**src/rtl/result_reader.sv**
```systemverilog
// Reads NUM_WORDS 32-bit words from an SRAM starting at BASE_ADDR and streams
// them to a host as bytes, LSB first, under valid/ready flow control.
module result_reader #(
  parameter logic [7:0]  BASE_ADDR = 8'h00,
  parameter int unsigned NUM_WORDS = 16
) (
  input  logic        clk,
  input  logic        rst,
  input  logic        start,
  output logic        cs_n,
  output logic        we_n,
  output logic [7:0]  address,
  input  logic        ry,
  input  logic [31:0] read_data,
  output logic [7:0]  dout,
  output logic        dout_valid,
  input  logic        dout_ready,
  output logic        busy,
  output logic        done
);

  localparam int unsigned ADDR_W = 8;
  localparam int unsigned DATA_W = 32;
  localparam int unsigned BYTE_W = 8;
  localparam int unsigned CNT_W  = 8;
  localparam int unsigned IDX_W  = 2;
  localparam logic [CNT_W-1:0] LAST_WORD = CNT_W'(NUM_WORDS - 1);

  typedef enum logic [2:0] {
    IDLE = 3'd0,
    REQ  = 3'd1,
    WAIT = 3'd2,
    SEND = 3'd3,
    DONE = 3'd4
  } state_t;

  state_t              state, state_nxt;
  logic [CNT_W-1:0]    cnt, cnt_nxt;
  logic [IDX_W-1:0]    idx, idx_nxt;
  logic [DATA_W-1:0]   hold, hold_nxt;
  logic [ADDR_W-1:0]   addr_nxt;
  logic [BYTE_W-1:0]   dout_nxt;
  logic                cs_n_nxt;
  logic                dout_valid_nxt;
  logic                busy_nxt;
  logic                done_nxt;

  // Byte lane select, lane 0 is the least significant byte.
  function automatic logic [BYTE_W-1:0] byte_of(input logic [DATA_W-1:0] w,
                                                input logic [IDX_W-1:0]  i);
    logic [BYTE_W-1:0] b;
    b = w[7:0];
    case (i)
      2'd0: b = w[7:0];
      2'd1: b = w[15:8];
      2'd2: b = w[23:16];
      2'd3: b = w[31:24];
      default: b = w[7:0];
    endcase
    return b;
  endfunction

  // Next-state and next-output logic; outputs are registered from the next state.
  always_comb begin
    state_nxt = state;
    cnt_nxt   = cnt;
    idx_nxt   = idx;
    hold_nxt  = hold;
    addr_nxt  = address;
    dout_nxt  = dout;

    case (state)
      IDLE: begin
        if (start) begin
          state_nxt = REQ;
          cnt_nxt   = '0;
          addr_nxt  = BASE_ADDR;
        end
      end
      REQ: begin
        state_nxt = WAIT;
      end
      WAIT: begin
        if (ry) begin
          state_nxt = SEND;
          hold_nxt  = read_data;
          idx_nxt   = '0;
          dout_nxt  = read_data[7:0];
        end
      end
      SEND: begin
        if (dout_ready) begin
          idx_nxt = idx + IDX_W'(1);
          if (idx == IDX_W'(3)) begin
            if (cnt == LAST_WORD) begin
              state_nxt = DONE;
            end else begin
              state_nxt = REQ;
              cnt_nxt   = cnt + CNT_W'(1);
              addr_nxt  = address + ADDR_W'(1);
            end
          end else begin
            dout_nxt = byte_of(hold, idx + IDX_W'(1));
          end
        end
      end
      DONE: begin
        state_nxt = IDLE;
      end
      default: begin
        state_nxt = IDLE;
      end
    endcase

    cs_n_nxt       = (state_nxt != REQ);
    dout_valid_nxt = (state_nxt == SEND);
    busy_nxt       = (state_nxt != IDLE);
    done_nxt       = (state_nxt == DONE);
  end

  // State and output registers.
  always_ff @(posedge clk or negedge rst) begin
    if (!rst) begin
      state      <= IDLE;
      cnt        <= '0;
      idx        <= '0;
      hold       <= '0;
      address    <= BASE_ADDR;
      dout       <= '0;
      cs_n       <= 1'b1;
      dout_valid <= 1'b0;
      busy       <= 1'b0;
      done       <= 1'b0;
    end else begin
      state      <= state_nxt;
      cnt        <= cnt_nxt;
      idx        <= idx_nxt;
      hold       <= hold_nxt;
      address    <= addr_nxt;
      dout       <= dout_nxt;
      cs_n       <= cs_n_nxt;
      dout_valid <= dout_valid_nxt;
      busy       <= busy_nxt;
      done       <= done_nxt;
    end
  end

  // The block only ever reads.
  assign we_n = 1'b1;

endmodule

```
**config.mk**
```make
export PLATFORM = ihp-sg13g2
export DESIGN_NAME = result_reader
export DESIGN_NICKNAME = d
export VERILOG_FILES = /design/src/rtl/result_reader.sv
export SDC_FILE = /design/constraint.sdc
export NUM_CORES = 1
export LEC_CHECK = 0
export BUFFER_PORTS_ARGS = -buffer_cell sg13g2_buf_2
export CAP_MARGIN = 25
export CORE_MARGIN = 20
export CORE_UTILIZATION = 43
export CTS_BUF_LIST = sg13g2_buf_16
export CTS_CLUSTER_DIAMETER = 80
export CTS_CLUSTER_SIZE = 6
export DETAILED_ROUTE_END_ITERATION = 8
export GPL_TIMING_DRIVEN = 1
export PLACE_DENSITY = 0.68
export SLEW_MARGIN = 10
export SYNTH_ARGS = -nofsm -noshare
export SYNTH_HDL_FRONTEND = slang
export SYNTH_SLANG_ARGS = --single-unit
```
**constraint.sdc**
```tcl
create_clock -name clk -period 1.15 [get_ports clk]
set_input_delay 0.23 -clock clk [delete_from_list [all_inputs] [get_ports clk]]
set_output_delay 0.23 -clock clk [all_outputs]
set_load 0.005 [all_outputs]
```
==> results.py, run 1 <==
metrics = {
    "floorplanning": {
        "initial_utilization_pct": 44.5,
        "io_pins": 58,
        "n_tap_cell": 0,
        "core_mm2": 0.0124,
        "row_count": 29,
        "die-width_um": 153,
        "die_h_um": 153,
        "design.die.area_mm2": 0.0235,
    },
    "sta": {
        "max_slew_margin_pct": 91.3,
        "skew_ns": 0.00796,
        "drv_fanout": 1,
        "hold_viol": 0,
        "worstMarginPinSlew_ns": 0.218,
        "maxSlewViolCount": 0,
        "rsz0062_at_grt": "true",
        "post-route-period-util_pct": 98.0,
        "setup_viol": 0,
        "finalCriticalPeriod_ns": 1.13,
        "fmax_mhz": 887,
        "holdWs_ns": 0.213,
    },
    "global_routing": {
        "grt_first_pass_wirelength_um": 14700,
        "grt_pass1_vias": 2305,
        "overflow": 0,
        "antenna_found_initial": 0,
        "grt_usage_pct": 5.64,
        "grt_max_degree": 17,
    },
    "synth": {
        "synth-seq-cells": 64,
        "synth.avg_cell_area_um2": 22.6,
        "netlist_instances": 244,
        "synth_nets": 281,
        "syn-cell-area_mm2": 0.00550,
        "synth.distinct_cells": 27,
        "ys_seq_area_share_pct": 57.0,
        "yosysWarnings": 1,
    },
    "hold_path": {
        "min-delay-start": "read_data[30]",
        "holdPathEnd": "hold[30]$_DFFE_PN0P_",
        "hold_path.class": "in2reg",
        "whs_path_depth": 2,
    },
    "worst_setup_path": {
        "crit_path_start": "state[1]$_DFF_PN0_",
        "r2r_cells": 7,
        "worstReg2RegStart": "state[1]$_DFF_PN0_",
        "crit_required_ns": 1.24,
        "cp-start-kind": "flop",
        "reg2reg_slack_ns": 0.02,
        "r2r_end": "cnt[2]$_DFFE_PN0P_",
        "cp_data_arrival_time_ns": 1.22,
        "crit_type": "reg2reg",
        "endpoint_kind": "flop",
        "crit_fanout": 7,
    },
    "cts": {
        "cts_root_buf": "buf_16",
        "clock_sinks": 64,
        "ctsHoldBuffers": 0,
        "clock_path_buffers": 2,
        "cts_tree": "built",
        "numCtsBuffers": 17,
        "htreeDepth": 4,
        "clk_pin_slew_ns": 0.02,
        "clock_latency_ns": 0.21,
    },
    "finish": {
        "fillerInstances": 611,
        "stdcell_count": 356,
        "nNetsFinal": 395,
        "final_core_util_pct": 58.3,
        "multi_input_area_mm2": 0.00218,
        "syn_to_final_growth_pct": 30.9,
        "antenna_cells": 0,
        "regArea_mm2": 0.00314,
        "final_area_mm2": 0.00720,
        "drive_above_1_share_pct": 30.3,
    },
    "drt": {
        "vias": 2109,
        "routed_wl_um": 9280,
        "ant_nets": 0,
        "drt_iter0_markers": 101,
        "wl_per_cell_um": 26.1,
        "firstDrtPassIters": 4,
        "vias_per_cell": 5.92,
        "drc": 0,
    },
    "placement": {
        "dp.cells": 334,
        "port_buffers": 56,
        "place.gp.congestion": 0.494,
        "detailed_place_hpwl_um": 7080,
        "place_area_mm2": 0.00634,
    },
    "outcome": {
        "violations": "max-fanout violations",
        "status": "complete, but fails checks",
    },
    "flow_run": {
        "drv_cap": 0,
    },
    "pwr": {
        "power_w": 0.0101,
        "power_leakage_nw": 389,
        "p_per_area_mw_per_mm2": 1400,
        "irDropWorstVdd_v": 0.0274,
    },
}
what timing repair did:
item,in CTS,in global routing
cloned,0,0
resized for setup,2,12
pin swaps,1,5
setup buffers,1,4
hold endpoints to repair,0,0
setup endpoints to repair,24,50
synth_stat cells, drive strengths merged:
| library cell | instances | share of area (%) |
|---|---|---|
| dfrbpq | 64 | 57 |
| mux2 | 54 | 18 |
| buf | 15 | 2.8 |
| nand2 | 13 | 1.7 |
| o21ai | 13 | 2.1 |
| and2 | 11 | 1.8 |
| inv | 10 | 0.99 |
| a21oi | 8 | 1.5 |
| mux4 | 8 | 5.5 |
| nand3 | 8 | 1.3 |
| nor2 | 8 | 1.1 |
| nor2b | 6 | 0.99 |
| a21o | 5 | 1.2 |
| nand2b | 5 | 0.82 |
| nand4 | 4 | 0.79 |
| and4 | 3 | 0.82 |
| nor3 | 3 | 0.49 |
| a221oi | 2 | 0.53 |
| and3 | 2 | 0.46 |
| a22oi | 1 | 0.20 |
| tiehi | 1 | 0.13 |
placed cells by master, fill, tap and decap left out, types with 2 or more instances in the layout:
cell type	netlist	routed
a21o_1	5	5
a21oi_1	6	4
a21oi_2	2	4
a221oi_1	2	2
and2_1	11	11
and4_1	2	2
buf_1	5	31
buf_16	0	17
buf_2	7	67
buf_4	2	7
buf_8	1	5
dfrbpq_1	64	62
dfrbpq_2	0	2
inv_1	10	10
mux2_1	54	54
mux4_1	8	8
nand2_1	13	11
nand2_2	0	2
nand2b_1	5	5
nand3_1	8	8
nand4_1	4	4
nor2_1	8	7
nor2b_1	6	5
nor3_1	3	3
o21ai_1	13	13
worst max-delay path: stages, from the launching register on:
cell	delay, ns
dfrbpq_2	0.20
mux2_1	0.17
a22oi_1	0.11
a221oi_1	0.12
buf_4	0.16
buf_8	0.09
o21ai_1	0.04
mux2_1	0.12
how the worst max path moves through the flow:
stage                     slack (ns)                     end  depth (start not counted)
after floorplan                0.002      cnt[2]$_DFFE_PN0P_                          7
after global placement         -0.04  address[6]$_DFFE_PN0P_                          8
after detailed placement       -0.06  address[6]$_DFFE_PN0P_                          8
after CTS                      0.005    hold[13]$_DFFE_PN0P_                          5
after global routing           -0.05      cnt[1]$_DFFE_PN0P_                          7
final                           0.02      cnt[2]$_DFFE_PN0P_                          7
power by group:
part           switching, W  internal (W)
clock network      0.000753       0.00213
logic              0.000922       0.00159
registers          0.000360       0.00436
total               0.00204       0.00808
state kept, by name, summed over array words and instances (netlist names):
register	flops
busy	1
cs_n	1
hold	32
dout_valid	1
address	8
state	2
idx	2
dout	8
done	1
cnt	8
logic make-up (layout without fill, tap and decap cells):
kind of cell	Yosys count	count (layout)	synth area share (%)
AOI/OAI and AO/OA	29	29	5.54
buffers and inverters	25	137	3.76
DFF	64	64	57.0
muxes	62	62	23.3
other	1	1	0.132
and+or+nand+nor	63	63	10.3
cell type report:
cell class,count,area share [%]
flip-flops and latches,64,43.6
multi-input cells,154,30.3
repair buffers,110,14.6
clock buffers,17,10.7
inverters,10,0.755
tie cells,1,0.101
stage by stage:
step,setup slack [ns],setup TNS [ns]
floorplan,0.00209,0
global placement,-0.0365,-0.463
detailed placement,-0.0585,-0.828
CTS,0.00478,0
global route,-0.0499,-0.369
finish,0.0230,0
metal layers:
metal,global-route usage [%],wire [um]
Metal2,14.2,5100
Metal5,0,0
Metal3,8.99,4040
Metal4,0,143
(Power assumes the default switching activity.)
==> run 2, diff against run 1 <==
--- a/config.mk
+++ b/config.mk
@@ -7,7 +7,7 @@
 export LEC_CHECK = 0
 export BUFFER_PORTS_ARGS = -buffer_cell sg13g2_buf_2
 export CAP_MARGIN = 25
-export CORE_MARGIN = 20
+export CORE_MARGIN = 22
 export CORE_UTILIZATION = 43
 export CTS_BUF_LIST = sg13g2_buf_16
 export CTS_CLUSTER_DIAMETER = 80
==> results.py, run 2 (synthesis results as in run 1) <==
metrics = {
    "worst_setup_path": {
        "slowest_delay_ns": 0.20,
        "endpoint_kind": "flop",
        "crit_path_start": "state[1]$_DFF_PN0_",
        "worstPathBufferInverterCount": 2,
        "crit_path_top_delay_cell": "dfrbpq_2",
        "crit_type": "reg2reg",
        "crit_chain": "mux2_1 > nand2_2 > a221oi_1 > buf_2 > buf_8 > nand2_2 > o21ai_1",
        "crit_fanout": 8,
        "worstReg2RegStart": "state[1]$_DFF_PN0_",
        "cp_data_arrival_time_ns": 1.24,
        "cp-start-kind": "flop",
        "critPathMostFrequentCell": "nand2_2",
        "crit_required_ns": 1.23,
        "cp_top_family": "compound AO/OA/AOI/OAI gates",
    },
    "sta": {
        "drv_fanout": 1,
        "skew_ns": 0.0147,
        "worstMarginPinSlew_ns": 0.208,
        "hold_viol": 0,
        "fmax_mhz": 862,
        "fin_tns_setup_ns": -0.00971,
        "holdWs_ns": 0.208,
        "setup_slack_ns": -0.00971,
        "maxSlewViolCount": 0,
        "post-route-period-util_pct": 101,
        "setup_viol": 1,
        "finalCriticalPeriod_ns": 1.16,
        "max_slew_margin_pct": 91.7,
        "rsz0062_at_grt": "true",
    },
    "cts": {
        "clk_pin_slew_ns": 0.02,
        "cts_root_buf": "buf_16",
        "cts_tree": "built",
        "htreeDepth": 4,
        "clock_sinks": 64,
        "numCtsBuffers": 17,
        "clock_path_buffers": 2,
        "clock_latency_ns": 0.22,
        "ctsHoldBuffers": 0,
    },
    "finish": {
        "antenna_cells": 0,
        "nNetsFinal": 399,
        "stdcell_count": 360,
        "regMostFlops": "hold",
        "regArea_mm2": 0.00314,
        "final_cell_mix": "buf_2 (72), dfrbpq_1 (63), mux2_1 (54), buf_1 (31), buf_16 (17)",
        "largest_reg_flops": 32,
        "final_common_cell": "buf_2",
        "multi_input_area_mm2": 0.00218,
        "drive_above_1_share_pct": 30.8,
        "fillerInstances": 608,
        "syn_to_final_growth_pct": 32.2,
    },
    "pwr": {
        "p_comb_share_pct": 25.3,
        "p_int_w": 0.00811,
        "irDropWorstVdd_v": 0.0153,
        "p_switching_w": 0.00206,
        "power_leakage_nw": 386,
        "switching_share_pct": 20.3,
        "p_per_area_mw_per_mm2": 1400,
        "power.share.sequential_pct": 46.2,
        "clkPwrFrac_pct": 28.5,
    },
    "flow_run": {
        "drv_cap": 0,
    },
    "floorplanning": {
        "die_h_um": 157,
        "n_tap_cell": 0,
        "row_count": 29,
        "design.die.area_mm2": 0.0247,
        "initial_utilization_pct": 44.5,
        "io_pins": 58,
        "die-width_um": 157,
        "core_mm2": 0.0124,
    },
    "hold_path": {
        "hold_path.class": "in2reg",
        "min-delay-start": "read_data[17]",
    },
    "drt": {
        "wl_per_cell_um": 27.5,
        "vias_per_cell": 5.94,
        "firstDrtPassIters": 6,
        "drt_iter0_markers": 61,
        "vias": 2137,
        "drc": 0,
        "ant_nets": 0,
        "routed_wl_um": 9900,
    },
    "global_routing": {
        "grt_max_degree": 17,
        "grt_usage_pct": 5.80,
        "overflow": 0,
        "grt_first_pass_wirelength_um": 15300,
        "grt_pass1_vias": 2320,
        "antenna_found_initial": 0,
    },
    "placement": {
        "place_ws_ns": -0.134,
        "port_buffers": 56,
        "dp.cells": 336,
        "detailed_place_hpwl_um": 7350,
        "place.gp.congestion": 0.498,
    },
    "outcome": {
        "status": "complete, but fails checks",
        "violations": "max-fanout violations, negative setup slack",
    },
}
==> run 2: cell count changes in the layout (fill, tap and decap cells not counted) <==
cell,before,now
nor2b_2,1,3
dfrbpq_2,2,1
buf_2,67,72
nor2b_1,5,3
a21oi_1,4,6
dfrbpq_1,62,63
buf_4,7,1
buf_8,5,10
a21oi_2,4,2
==> run 2: layout make-up <==
cell class	count	area share, %
Sequential cell	64	43.1
Multi-Input combinational cell	154	29.9
Inverter	10	0.748
Tie cell	1	0.0998
Clock buffer	17	10.6
Timing Repair Buffer	114	15.5
==> run 2: timing repair <==
action,CTS,global route
pin swaps,1,7
setup buffers,4,3
gates resized for setup,7,11
endpoints found under the setup margin,32,38
hold endpoints to repair,0,0
==> run 2: path summary, 6_finish.rpt <==
| check | endpoint | slack, ns | cells after the start |
|---|---|---|---|
| max | address[0]$_DFFE_PN0P_ | -0.01 | 7 |
| min | hold[17]$_DFFE_PN0P_ | 0.21 | 2 |
| max reg2reg | address[0]$_DFFE_PN0P_ | -0.01 | 7 |
| min reg2reg | dout[7]$_DFFE_PN0P_ | 0.31 | 1 |
| max in group asynchronous | hold[24]$_DFFE_PN0P_ | 0.54 | 3 |
| min in group asynchronous | hold[3]$_DFFE_PN0P_ | 0.26 | 1 |
==> run 2: worst register-to-register path: cells and delay by family, from the launching register on <==
family	cells	stage delay [ns]
AOI/OAI and AO/OA	2	0.26
buffers and inverters	2	0.25
DFF	1	0.20
muxes	1	0.17
and+or+nand+nor	2	0.14
==> run 2: power by group through the flow <==
stage	registers (W)	clock network [W]	logic [W]
CTS	0.00471	0.00294	0.00254
detailed placement	0.00472	0	0.00251
floorplan	0.00467	0	0.00168
finish	0.00470	0.00290	0.00258
global route	0.00479	0.00302	0.00280
global placement	0.00471	0	0.00245
==> run 2: per-stage QoR <==
step	cell area (um2)	utilization, %	power, W
after floorplan	5500	-	0.00635
after global placement	6380	51.6	0.00717
after global routing	7280	58.8	0.0106
after CTS	7210	58.3	0.0102
after detailed placement	6390	51.7	0.00723
final	7280	58.8	0.0102
==> run 2: layer usage <==
layer / track usage [%] / wire [um] / up-vias
Metal1: - / - / 1159
Metal2: 15.1 / 5520 / 950
Metal3: 8.82 / 4200 / 28
Metal4: 0 / 172 / 0
Metal5: 0 / 0 / -
==> run 3, diff against run 2 <==
--- a/config.mk
+++ b/config.mk
@@ -8,13 +8,12 @@
 export BUFFER_PORTS_ARGS = -buffer_cell sg13g2_buf_2
 export CAP_MARGIN = 25
 export CORE_MARGIN = 22
-export CORE_UTILIZATION = 43
+export CORE_UTILIZATION = 35
 export CTS_BUF_LIST = sg13g2_buf_16
 export CTS_CLUSTER_DIAMETER = 80
 export CTS_CLUSTER_SIZE = 6
 export DETAILED_ROUTE_END_ITERATION = 8
 export GPL_TIMING_DRIVEN = 1
-export PLACE_DENSITY = 0.68
 export SLEW_MARGIN = 10
 export SYNTH_ARGS = -nofsm -noshare
 export SYNTH_HDL_FRONTEND = slang
==> results.py, run 3 (synthesis results as in run 1) <==
metrics = {
    "cts": {
        "clock_path_buffers": 2,
        "cts_tree": "built",
        "cts_root_buf": "buf_16",
        "clk_pin_slew_ns": 0.02,
        "clock_sinks": 64,
        "htreeDepth": 4,
        "clock_latency_ns": 0.21,
        "ctsHoldBuffers": 0,
        "numCtsBuffers": 17,
    },
    "worst_setup_path": {
        "slowest_delay_ns": 0.20,
        "r2r_cells": 7,
        "crit_type": "reg2reg",
        "cp_data_arrival_time_ns": 1.21,
        "crit_chain": "mux2_1 > a22oi_1 > a221oi_1 > buf_2 > buf_2 > a21oi_1 > a21o_1",
        "endpoint_kind": "flop",
        "crit_cells": 7,
        "reg2reg_slack_ns": 0.03,
        "worstReg2RegStart": "state[1]$_DFF_PN0_",
        "crit_required_ns": 1.24,
        "worstPathBufferInverterCount": 2,
        "crit_path_start": "state[1]$_DFF_PN0_",
        "crit_fanout": 5,
        "endpoint": "cnt[6]$_DFFE_PN0P_",
        "cp-start-kind": "flop",
        "critPathMostFrequentCell": "buf_2",
        "crit_path_top_delay_cell": "dfrbpq_2",
        "r2r_end": "cnt[6]$_DFFE_PN0P_",
        "cp_top_family": "compound AO/OA/AOI/OAI gates",
    },
    "floorplanning": {
        "io_pins": 58,
        "n_tap_cell": 0,
        "core_mm2": 0.0152,
        "die_h_um": 169,
        "initial_utilization_pct": 36.3,
        "row_count": 32,
        "die-width_um": 169,
        "design.die.area_mm2": 0.0287,
    },
    "flow_run": {
        "drv_cap": 0,
    },
    "sta": {
        "fin_tns_setup_ns": 0,
        "setup_viol": 0,
        "fmax_mhz": 894,
        "max_slew_margin_pct": 92.7,
        "finalCriticalPeriod_ns": 1.12,
        "rsz0062_at_grt": "true",
        "drv_fanout": 1,
        "skew_ns": 0.00231,
        "worstMarginPinSlew_ns": 0.184,
        "post-route-period-util_pct": 97.3,
        "maxSlewViolCount": 0,
        "hold_viol": 0,
    },
    "placement": {
        "dp.cells": 337,
        "port_buffers": 56,
        "place_area_mm2": 0.00633,
        "place.gp.congestion": 0.484,
        "detailed_place_hpwl_um": 7660,
    },
    "finish": {
        "nNetsFinal": 401,
        "final_core_util_pct": 47.5,
        "stdcell_count": 362,
        "final_common_cell": "buf_2",
        "final_cell_mix": "buf_2 (70), dfrbpq_1 (63), mux2_1 (54), buf_1 (38), buf_16 (17)",
        "syn_to_final_growth_pct": 30.8,
        "drive_above_1_share_pct": 29.3,
        "regMostFlops": "hold",
        "largest_reg_flops": 32,
        "final_area_mm2": 0.00720,
        "antenna_cells": 0,
    },
    "pwr": {
        "power_leakage_nw": 559,
        "irDropWorstVdd_v": 0.0160,
        "p_per_area_mw_per_mm2": 1410,
    },
    "global_routing": {
        "antenna_found_initial": 0,
        "grt_usage_pct": 4.89,
        "grt_max_degree": 17,
        "overflow": 0,
        "grt_pass1_vias": 2311,
        "grt_first_pass_wirelength_um": 15500,
    },
    "drt": {
        "drc": 0,
        "routed_wl_um": 10000,
        "wl_metal3_um": 4250,
        "ant_nets": 0,
        "vias": 2146,
        "wl_metal4_um": 63,
        "drt-metal2-wl_um": 5720,
        "firstDrtPassIters": 4,
        "wl_per_cell_um": 27.7,
        "drt_iter0_markers": 80,
        "vias_per_cell": 5.93,
    },
    "hold_path": {
        "hold_path.class": "in2reg",
    },
    "outcome": {
        "violations": "max-fanout violations",
        "status": "complete, but fails checks",
    },
}
## run 3: per-stage QoR
stage | hold slack, ns | total power (W) | setup WS (ns)
after global placement | 0.308 | 0.00713 | -0.0499
after global routing | 0.192 | 0.0106 | -0.0274
after detailed placement | 0.310 | 0.00720 | -0.0718
after CTS | 0.193 | 0.0102 | 0.0151
after floorplan | 0.299 | 0.00635 | 0.00209
final | 0.210 | 0.0101 | 0.0314
## run 3: worst min-delay path by stage
stage | startpoint | endpoint | cells past startpoint
3_3_place_gp | hold[6]$_DFFE_PN0P_ | hold[6]$_DFFE_PN0P_ | 1
6_report | read_data[24] | hold[24]$_DFFE_PN0P_ | 2
5_1_grt | read_data[24] | hold[24]$_DFFE_PN0P_ | 2
2_1_floorplan | hold[16]$_DFFE_PN0P_ | hold[16]$_DFFE_PN0P_ | 1
3_5_place_dp | dout[1]$_DFFE_PN0P_ | dout[1]$_DFFE_PN0P_ | 1
4_1_cts | read_data[14] | hold[14]$_DFFE_PN0P_ | 2
## run 3: timing repair
item,in CTS,in global routing
cloned,0,0
pin swaps,1,8
endpoints found under the hold margin,0,0
endpoints found under the setup margin,22,48
setup buffers,1,7
resized for setup,6,5
## run 3: worst reg2reg max path: cells and delay by family, from the launching register on
kind	cells	stage delay (ns)
flops	1	0.20
mux	1	0.16
compound gates	4	0.39
buf+inv	2	0.25
## run 3: area by class of cell
cell class | instances | area, um2
Clock buffer | 17 | 771
Fill cell | 838 | 7950
Multi-Input combinational cell | 154 | 2180
Inverter | 10 | 54.4
Sequential cell | 64 | 3140
Tie cell | 1 | 7.26
Timing Repair Buffer | 116 | 1050
## run 3: routing by layer
layer | track usage (%) | share of wire (%) | vias to the layer above
Metal1 | - | - | 1168
Metal2 | 12.6 | 57 | 959
Metal3 | 7.54 | 42 | 19
Metal4 | 0.0316 | 0.63 | 0
Metal5 | 0 | 0 | -
## run 3: report_power, final
| part | internal (W) | total, W | switching (W) |
|---|---|---|---|
| sequential | 0.00436 | 0.00472 | 0.000354 |
| clock | 0.00213 | 0.00291 | 0.000781 |
| combinational | 0.00157 | 0.00251 | 0.000939 |
| total | 0.00806 | 0.0101 | 0.00207 |
